`config.mk`:
```
export PLATFORM = asap7
export DESIGN_NAME = csa_32
export DESIGN_NICKNAME = d
export VERILOG_FILES = /design/src/rtl/csa_32.sv
export SDC_FILE = /design/constraint.sdc
export NUM_CORES = 1
export LEC_CHECK = 0
export BUFFER_PORTS_ARGS = -buffer_cell BUFx2_ASAP7_75t_R
export CAP_MARGIN = 20
export CORE_MARGIN = 1
export CORE_UTILIZATION = 35
export CORNER = TC
export CTS_BUF_LIST = BUFx4_ASAP7_75t_R BUFx8_ASAP7_75t_R
export DETAILED_ROUTE_END_ITERATION = 7
export PLACE_DENSITY = 0.74
export SLEW_MARGIN = 20
export SYNTH_ARGS = -nofsm -noshare
export SYNTH_HDL_FRONTEND = slang
export SYNTH_SLANG_ARGS = --single-unit
export TNS_END_PERCENT = 1
```
`constraint.sdc`:
```
# times in ps, capacitances in fF
create_clock -name clock -period 1540 [get_ports clock]
set_input_delay 308 -clock clock [delete_from_list [all_inputs] [get_ports clock]]
set_output_delay 308 -clock clock [all_outputs]
set_load 3 [all_outputs]
```
`src/rtl/csa_32.sv`:
```
// -----------------------------------------------------------------------------
// csa_32 : 32-bit carry-select adder with registered result.
//
// Computes {cout, sum} = a + b + cin as a 33-bit unsigned sum and registers
// it on the rising clock edge (latency 1, one new operation per cycle).
//
// Adder structure: block 0 (bits 3:0) is a plain 4-bit ripple adder fed by
// cin. Blocks 1..7 each compute two 4-bit ripple results in parallel, one
// assuming carry-in 0 and one assuming carry-in 1. The carry selected by the
// previous block picks the correct result. The carry selected by block 7
// becomes cout.
//
// Ports:
//   clock    in   1   system clock, rising-edge active
//   reset_n  in   1   asynchronous active-low reset, clears sum/cout
//   a        in   32  addend A, unsigned
//   b        in   32  addend B, unsigned
//   cin      in   1   carry in, bit-0 weight
//   cout     out  1   registered carry out of bit 31
//   sum      out  32  registered sum bits [31:0]
// -----------------------------------------------------------------------------
module csa_32 (
  input  logic        clock,
  input  logic        reset_n,
  input  logic [31:0] a,
  input  logic [31:0] b,
  input  logic        cin,
  output logic        cout,
  output logic [31:0] sum
);

  // Single-bit full adder; returns {carry_out, sum_bit}.
  function automatic logic [1:0] full_add(input logic x, input logic y, input logic c);
    logic s;
    logic co;
    s  = x ^ y ^ c;
    co = (x & y) | (c & (x ^ y));
    return {co, s};
  endfunction

  // 4-bit ripple adder; returns {carry_out, sum[3:0]}.
  function automatic logic [4:0] ripple4(input logic [3:0] x, input logic [3:0] y,
                                         input logic c);
    logic [3:0] s;
    logic       cc;
    logic [1:0] fa;
    cc = c;
    s  = 4'h0;
    for (int i = 0; i < 4; i++) begin
      fa   = full_add(x[i], y[i], cc);
      s[i] = fa[0];
      cc   = fa[1];
    end
    return {cc, s};
  endfunction

  logic [31:0] sum_comb;
  logic        cout_comb;
  logic        carry;
  logic [4:0]  blk0;
  logic [4:0]  res_c0;
  logic [4:0]  res_c1;

  // Combinational carry-select core: ripple block 0, then select per block.
  always_comb begin
    sum_comb  = 32'h0;
    cout_comb = 1'b0;
    res_c0    = 5'h00;
    res_c1    = 5'h00;
    blk0      = ripple4(a[3:0], b[3:0], cin);
    sum_comb[3:0] = blk0[3:0];
    carry     = blk0[4];
    for (int k = 1; k < 8; k++) begin
      // Both candidate results are independent of the incoming carry, so
      // only the 2:1 select sits on the block-to-block carry path.
      res_c0 = ripple4(a[4*k +: 4], b[4*k +: 4], 1'b0);
      res_c1 = ripple4(a[4*k +: 4], b[4*k +: 4], 1'b1);
      if (carry) begin
        sum_comb[4*k +: 4] = res_c1[3:0];
        carry              = res_c1[4];
      end else begin
        sum_comb[4*k +: 4] = res_c0[3:0];
        carry              = res_c0[4];
      end
    end
    cout_comb = carry;
  end

  // Result register; reset clears the result and discards any pending sum.
  always_ff @(posedge clock or negedge reset_n) begin
    if (!reset_n) begin
      sum  <= 32'h0;
      cout <= 1'b0;
    end else begin
      sum  <= sum_comb;
      cout <= cout_comb;
    end
  end

endmodule

```
==> metrics.yaml, run 1 <==
clock_tree:
  cts.clk_slew.worst_paths_ps: 21
  cts_buffer_depth: 2
  hold_buffers: 0
  numCtsBuffers: 5
  cts_tree: "built"
  clock-sinks: 33
  clockRootBuffer: "BUFx4"
  cts.htree.levels: 2
timing:
  setup_viol: 0
  fin_crit_sh: 0.9731
  period_needed_ps: 1499
  maxSlewViolCount: 0
  max_freq_ghz: 0.6673
  holdWs_ps: 262.7
  worst_pin_slew_ps: 147.0
  rsz0062_at_grt: "yes"
  slew_headroom: 0.5406
  hold_viol_final: 0
finish:
  drive_gt1_frac: 0.3916
  antennaDiodeCount: 0
  syn_to_final_growth_pct: 48.67
  fin_area_um2: 36.65
  nets: 400
  nFillCells: 368
  final_cells: 369
  multi_input_area_um2: 8.471
  regArea_um2: 12.51
  final_util: 0.5442
floorplanning:
  start_util: 0.3660
  die_w_um: 10.39
  dieArea_um2: 108.0
  core_um2: 67.36
  io_pins: 100
  rows: 30
  die_y_um: 10.39
synth:
  syn_area_um2: 24.66
  synth.avg_cell_area_um2: 0.1513
  ys_seq_area_frac: 0.5074
  synth_seq_cells: 33
  synthCells: 163
  yosysWarnings: 1
  synth_cell_types: 7
place:
  gp_congestion: 0.5574
  post_dp_cell_area_um2: 35.63
  port_buffers: 99
  place_inst: 361
  dp_hpwl_um: 412.8
power_and_ir_drop:
  peakVddDrop_mv: 0.4975
  p_leak_nw: 20.56
  p_int_mw: 0.04886
  comb_power_share: 0.395
  switchingPower_mw: 0.02665
  power_density_nw_per_um2: 2060
  swShare: 0.3528
  clock_power_share: 0.204
  power_frac_seq: 0.401
  power_mw: 0.07552
grt:
  grt_pass1_vias: 1880
  grt-ovfl-total: 0
  grtUsageTotal: 0.05615
  grt_max_degree: 34
  grt_pass1_wl_um: 757
setup_path:
  crit_path_max_fanout: 2
  cp.arrival_ps: 1535
  cp-end-kind: "flop"
  critPathKind: "input port to flop"
  crit_start: "b[0]"
  cp_data_required_time_ps: 1577
  cp-start-kind: "input port"
  worst_path_max_delay_cell: "FAx1"
  max_stage_delay_ps: 39
detailed_routing:
  first_iter_violations: 50
  wl_m2_um: 111
  post-route-drc-count: 0
  vias: 1608
  wire_per_inst_um: 1.206
  vias_per_cell: 4.358
  dr.pass1.iters: 2
  detail-route-antenna-nets: 0
  wl_um: 445
  wl_m4_um: 52
  wl_m3_um: 199
outcome:
  status: "finished, final reports clean"
hold_path:
  holdCritPathClass: "input port to flop"
  min_from: "a[20]"
run:
  maxCapViolations: 0
==> state kept, by name (all words and copies together), names as in the netlist <==
| name | flops |
|---|---|
| sum | 32 |
| cout | 1 |
==> critical path: cells and delay by family <==
kind	cells	cell delay [ps]
adder cells (fa/ha/maj)	32	793
buffers and inverters	26	429
==> power by group through the flow <==
stage               Sequential [mW]  Combinational [mW]  Clock (mW)
floorplan                    0.0308              0.0175           0
global placement             0.0309              0.0297           0
detailed placement           0.0310              0.0300           0
CTS                          0.0304              0.0300      0.0158
global route                 0.0305              0.0317      0.0167
finish                       0.0303              0.0298      0.0154
==> placed cells by master (no fill, tap or decap), drive strengths merged <==
cell type and n:
XNOR2 12, BUF 111, TIEHI 33, DFFASRHQN 33, INV 86, XOR2 2
MAJ 7, FA 25
==> synth_stat cells <==
| cell type | count | share of area |
|---|---|---|
| MAJx2 | 7 | 0.037 |
| XOR2x1 | 2 | 0.014 |
| DFFASRHQNx1 | 33 | 0.51 |
| XNOR2x1 | 12 | 0.085 |
| FAx1 | 25 | 0.21 |
| INVx1 | 83 | 0.15 |
| TIEHIx1 | 1 | 0.0018 |
==> final cells by class <==
class | count | area share
clock buffers | 5 | 0.01392
clock inverters | 3 | 0.005569
inverters | 83 | 0.09905
multi-input cells | 46 | 0.2311
flip-flops and latches | 33 | 0.3413
well taps | 60 | 0.04773
tie cells | 33 | 0.03938
repair buffers | 106 | 0.2220
==> kinds of logic (layout without fill, tap and decap cells) <==
| kind of cell | count (synthesis) | after routing | synth area share |
|---|---|---|---|
| buffers and inverters | 83 | 197 | 0.1473 |
| XOR/XNOR | 14 | 14 | 0.09935 |
| other | 1 | 33 | 0.001774 |
| adder cells (fa/ha/maj) | 32 | 32 | 0.2442 |
| flip-flops | 33 | 33 | 0.5074 |
==> worst paths after layout <==
check | to | cells after the start
max in group asynchronous | sum[11] | 1
min | sum[20] | 2
min in group asynchronous | sum[28] | 1
max | sum[31] | 58
==> metal layers <==
metal | global-route usage | share of wire | vias to the layer above
M1 | - | - | 596
M2 | 0.08374 | 0.25 | 823
M3 | 0.1023 | 0.45 | 115
M4 | 0.03400 | 0.12 | 74
M5 | 0.06226 | 0.18 | 0
M6 | 0 | 0 | 0
M7 | 0 | 0 | -
==> timing repair <==
| item | CTS | global route |
|---|---|---|
| setup buffers | 0 | 0 |
| resized for setup | 0 | 9 |
| setup endpoints to repair | 0 | 3 |
| endpoints found under the hold margin | 0 | 0 |
==> metrics by stage <==
step	setup WS (ps)	setup TNS, ps
after detailed placement	-34.30	-38.04
after floorplan	-2.053	-2.053
final	41.42	0
after global routing	-34.05	-37.51
after CTS	20.55	0
after global placement	-23.37	-23.37
No activity file was read; power rests on OpenSTA's default activity.
==> run 2: changes to the inputs <==
==> constraint.sdc (replaced) <==
# times in ps, capacitances in fF
create_clock -name clock -period 1540 [get_ports clock]
set_input_delay 154 -clock clock [delete_from_list [all_inputs] [get_ports clock]]
set_output_delay 154 -clock clock [all_outputs]
set_load 3 [all_outputs]
==> metrics.yaml, run 2 (synthesis gave the netlist of run 1 again) <==
setup_path:
  cp_data_required_time_ps: 1577  # about the same
  max_stage_delay_ps: 40  # about the same
  worst_path_max_delay_cell: "FAx1"
  cp-start-kind: "input port"
  cp.arrival_ps: 1429  # -107 ps
  crit_path_max_fanout: 2  # unchanged
  critPathKind: "input port to flop"
  critPathTopFamily: "adder cells"
  cp-end-kind: "flop"
  path_buf_inv: 26  # unchanged
detailed_routing:
  wl_m3_um: 200  # +0.50%
  wl_um: 443  # -0.45%
  first_iter_violations: 14  # -72%
  vias: 1557  # -3.2%
  wl_m4_um: 56  # +7.7%
  wl_m2_um: 106  # -4.5%
  vias_per_cell: 4.301  # -1.3%
  post-route-drc-count: 0  # unchanged
  detail-route-antenna-nets: 0  # unchanged
  dr.pass1.iters: 3  # +1
  wire_per_inst_um: 1.224  # +1.5%
finish:
  layout_common_cells: "BUFx2, INVx1, DFFASRHQNx1, TIEHIx1, FAx1"
  final_common_cell: "BUFx2"
  final_util: 0.5336  # -0.01061
  final_cells: 362  # -1.9%
  antennaDiodeCount: 0  # unchanged
  reg_top3: "sum x32, cout x1"
  nets: 393  # -1.8%
  drive_gt1_frac: 0.3775  # -0.01410
  top_register: "sum"
  syn_to_final_growth_pct: 45.77
  largest_reg_flops: 32  # unchanged
timing:
  period_needed_ps: 1392  # -106.6 ps
  slew_headroom: 0.5561  # +0.01555
  worst_pin_slew_ps: 142.0  # -4.976 ps
  max_freq_ghz: 0.7184  # +7.7%
  rsz0062_at_grt: "no"
  fin_tns_setup_ps: 0  # unchanged
  setup_viol: 0  # unchanged
  fin_crit_sh: 0.9039  # -0.06922
  maxSlewViolCount: 0  # unchanged
  hold_viol_final: 0  # unchanged
grt:
  grt_max_degree: 34  # unchanged
  grtUsageTotal: 0.05548  # -0.0006706
  grt_pass1_vias: 1734  # -7.8%
  grt-ovfl-total: 0  # unchanged
  grt_pass1_wl_um: 745  # -1.6%
hold_path:
  holdCritPathClass: "input port to flop"
floorplanning:
  dieArea_um2: 108.0  # unchanged
  die_w_um: 10.39  # unchanged
  rows: 30  # unchanged
  start_util: 0.3660  # unchanged
  die_y_um: 10.39  # unchanged
  core_um2: 67.36  # unchanged
  io_pins: 100  # unchanged
clock_tree:
  cts.htree.levels: 2  # unchanged
  postCtsSetupBuffers: 0  # unchanged
  cts_resized: 0  # unchanged
  numCtsBuffers: 5  # unchanged
  hold_buffers: 0  # unchanged
  clockRootBuffer: "BUFx4"
  clock-sinks: 33  # unchanged
  cts_tree: "built"
  cts_buffer_depth: 2  # unchanged
  cts.clk_slew.worst_paths_ps: 21  # about the same
place:
  dp_hpwl_um: 412.7  # about the same
  place_inst: 354  # -1.9%
  gp_congestion: 0.5336  # -4.3%
  port_buffers: 99  # unchanged
run:
  maxCapViolations: 0  # unchanged
power_and_ir_drop:
  p_leak_nw: 19.62  # -4.6%
  peakVddDrop_mv: 0.4484  # -9.9%
  power_density_nw_per_um2: 2159  # +4.8%
outcome:
  status: "finished, final reports clean"
run 2: power by group:
| group | internal (mW) | switching, mW |
|---|---|---|
| Combinational | 0.0126 | 0.0162 |
| Sequential | 0.0289 | 0.00139 |
| Clock | 0.0103 | 0.00829 |
run 2: area by class of cell:
class                           count  area [um2]
Fill cell                         380       31.42
Timing Repair Buffer               99       7.217
Tie cell                           33       1.443
Sequential cell                    33       12.51
Multi-Input combinational cell     46       8.471
Clock buffer                        7      0.8602
Tap cell                           60       1.750
Inverter                           83       3.630
Clock inverter                      1     0.05832
run 2: path summary, 6_finish.rpt:
| check | startpoint | cells after the start | endpoint |
|---|---|---|---|
| max | b[0] | 58 | sum[31] |
| min | a[20] | 2 | sum[20] |
| max in group asynchronous | reset_n | 1 | sum[8] |
| min in group asynchronous | reset_n | 1 | sum[28] |
run 2: per-stage QoR:
stage                     setup WS (ps)  power, mW  cell area (um2)  hold WS [ps]
final                             148.0    0.07761            35.94         109.0
after global routing              60.04    0.08065            35.94         106.3
after CTS                         130.4    0.07869            35.94         108.2
after detailed placement          73.73    0.06013            35.02         170.2
after global placement            91.85    0.05978            35.02         169.6
after floorplan                   151.9    0.04826            26.05         132.8
run 2: per-layer routing:
| metal | up-vias | part of all wire | track usage |
|---|---|---|---|
| M1 | 579 | - | - |
| M2 | 793 | 0.24 | 0.08017 |
| M3 | 112 | 0.45 | 0.1014 |
| M4 | 71 | 0.13 | 0.03511 |
| M5 | 2 | 0.18 | 0.06226 |
| M6 | 0 | 0 | 0 |
| M7 | - | 0 | 0 |
==> run 3: changes to the inputs <==
--- a/config.mk
+++ b/config.mk
@@ -7,7 +7,7 @@
 export LEC_CHECK = 0
 export BUFFER_PORTS_ARGS = -buffer_cell BUFx2_ASAP7_75t_R
 export CAP_MARGIN = 20
-export CORE_MARGIN = 1
+export CORE_MARGIN = 0.5
 export CORE_UTILIZATION = 35
 export CORNER = TC
 export CTS_BUF_LIST = BUFx4_ASAP7_75t_R BUFx8_ASAP7_75t_R
==> metrics.yaml, run 3 (synthesis gave the netlist of run 1 again) <==
detailed_routing:
  wl_um: 410  # -7.4%
  dr.pass1.iters: 3  # unchanged
  detail-route-antenna-nets: 0  # unchanged
  vias: 1591  # +2.2%
  post-route-drc-count: 0  # unchanged
  wl_m2_um: 101  # -4.7%
  vias_per_cell: 4.407  # +2.5%
  wl_m3_um: 208  # +4.0%
  wire_per_inst_um: 1.136  # -7.2%
  first_iter_violations: 16  # +2
  wl_m4_um: 43  # -23%
setup_path:
  cp.depth: 58  # unchanged
  crit_path_max_fanout: 2  # unchanged
  worst_path_max_delay_cell: "FAx1"
  critPathCapture: "sum[31]"
  critPathTopFamily: "adder cells"
  crit_start: "b[0]"
  cp_data_required_time_ps: 1575  # -2 ps
  cp-end-kind: "flop"
  cp.arrival_ps: 1439  # +11 ps
  cp-start-kind: "input port"
  critPathKind: "input port to flop"
  path_buf_inv: 26  # unchanged
  max_stage_delay_ps: 40  # about the same
clock_tree:
  cts_tree: "built"
  clock-sinks: 33  # unchanged
  numCtsBuffers: 5  # unchanged
  hold_buffers: 0  # unchanged
  cts.clk_slew.worst_paths_ps: 20  # about the same
  postCtsSetupBuffers: 0  # unchanged
  clockRootBuffer: "BUFx4"
  cts_buffer_depth: 2  # unchanged
  cts_resized: 0  # unchanged
  cts.htree.levels: 2  # unchanged
timing:
  period_needed_ps: 1405  # +12.56 ps
  maxSlewViolCount: 0  # unchanged
  hold_viol_final: 0  # unchanged
  slew_headroom: 0.5631  # +0.007037
  holdWs_ps: 110.5  # +1.500 ps
  setup_viol: 0  # unchanged
  max_freq_ghz: 0.7120  # -0.89%
  worst_pin_slew_ps: 139.8  # -2.252 ps
  fin_crit_sh: 0.9120  # +0.008156
  fin_tns_setup_ps: 0  # unchanged
  rsz0062_at_grt: "no"
hold_path:
  min_from: "a[20]"
  holdCritPathClass: "input port to flop"
place:
  gp_congestion: 0.5506  # +3.2%
  dp_hpwl_um: 374.6  # -9.2%
  post_dp_cell_area_um2: 35.02  # unchanged
  port_buffers: 99  # unchanged
power_and_ir_drop:
  peakVddDrop_mv: 0.4192  # -6.5%
  power_density_nw_per_um2: 2124  # -1.6%
  p_leak_nw: 19.45  # -0.87%
finish:
  top_register: "sum"
  nets: 393  # unchanged
  syn_to_final_growth_pct: 45.24
  fin_area_um2: 35.81  # -0.37%
  largest_reg_flops: 32  # unchanged
  antennaDiodeCount: 0  # unchanged
  drive_gt1_frac: 0.3754  # -0.002068
  reg_top3: "sum x32, cout x1"
  final_common_cell: "BUFx2"
  layout_common_cells: "BUFx2, INVx1, DFFASRHQNx1, TIEHIx1, FAx1"
floorplanning:
  die_y_um: 9.392  # -9.6%
  io_pins: 100  # unchanged
  core_um2: 67.36  # unchanged
  rows: 30  # unchanged
  die_w_um: 9.392  # -9.6%
  dieArea_um2: 88.21  # -18%
  start_util: 0.3660  # unchanged
grt:
  grt_max_degree: 34  # unchanged
  grt_pass1_wl_um: 699  # -6.2%
  grtUsageTotal: 0.06368  # +0.008196
  grt-ovfl-total: 0  # unchanged
  grt_pass1_vias: 1808  # +4.3%
run:
  maxCapViolations: 0  # unchanged
outcome:
  status: "finished, final reports clean"
-- run 3: cell count changes in the layout (fill, tap and decap cells not counted) --
cell,previous run,this run
BUFx4,5,6
BUFx8,2,1
INVx2,1,0
-- run 3: metal layers --
layer,track usage,up-vias,part of all wire
M7,0,-,0
M6,0,0,0
M5,0.05151,0,0.14
M4,0.03361,65,0.10
M3,0.1289,121,0.51
M2,0.1009,824,0.25
M1,-,581,-
-- run 3: report_power, final --
part / leakage (nW) / switching (mW) / internal [mW]
clock: 0.955 / 0.00782 / 0.00917
combinational: 12.5 / 0.0162 / 0.0126
sequential: 5.95 / 0.00143 / 0.0289
total: 19.5 / 0.0255 / 0.0506
-- run 3: worst min path at each step --
stage	end	slack, ps	depth (start not counted)
floorplan	cout	133	0
global placement	sum[24]	169	2
detailed placement	sum[24]	170	2
CTS	sum[24]	110	2
global route	sum[20]	109	2
finish	sum[20]	110	2
-- run 3: cell type report --
class / instances / area [um2]
fillers: 382 / 31.55
flip-flops and latches: 33 / 12.51
multi-input cells: 46 / 8.471
repair buffers: 99 / 7.217
inverters: 83 / 3.630
well taps: 60 / 1.750
tie cells: 33 / 1.443
clock buffers: 7 / 0.7873
-- run 3: per-stage QoR --
step | setup slack, ps | power, mW | cells | utilization
2_1_floorplan | 151.9 | 0.04826 | 195 | -
3_3_place_gp | 87.47 | 0.05958 | 354 | 0.5199
3_5_place_dp | 69.95 | 0.06005 | 354 | 0.5199
4_1_cts | 124.9 | 0.07686 | 361 | 0.5316
5_1_grt | 55.39 | 0.07903 | 361 | 0.5316
6_report | 135.5 | 0.07607 | 361 | 0.5316
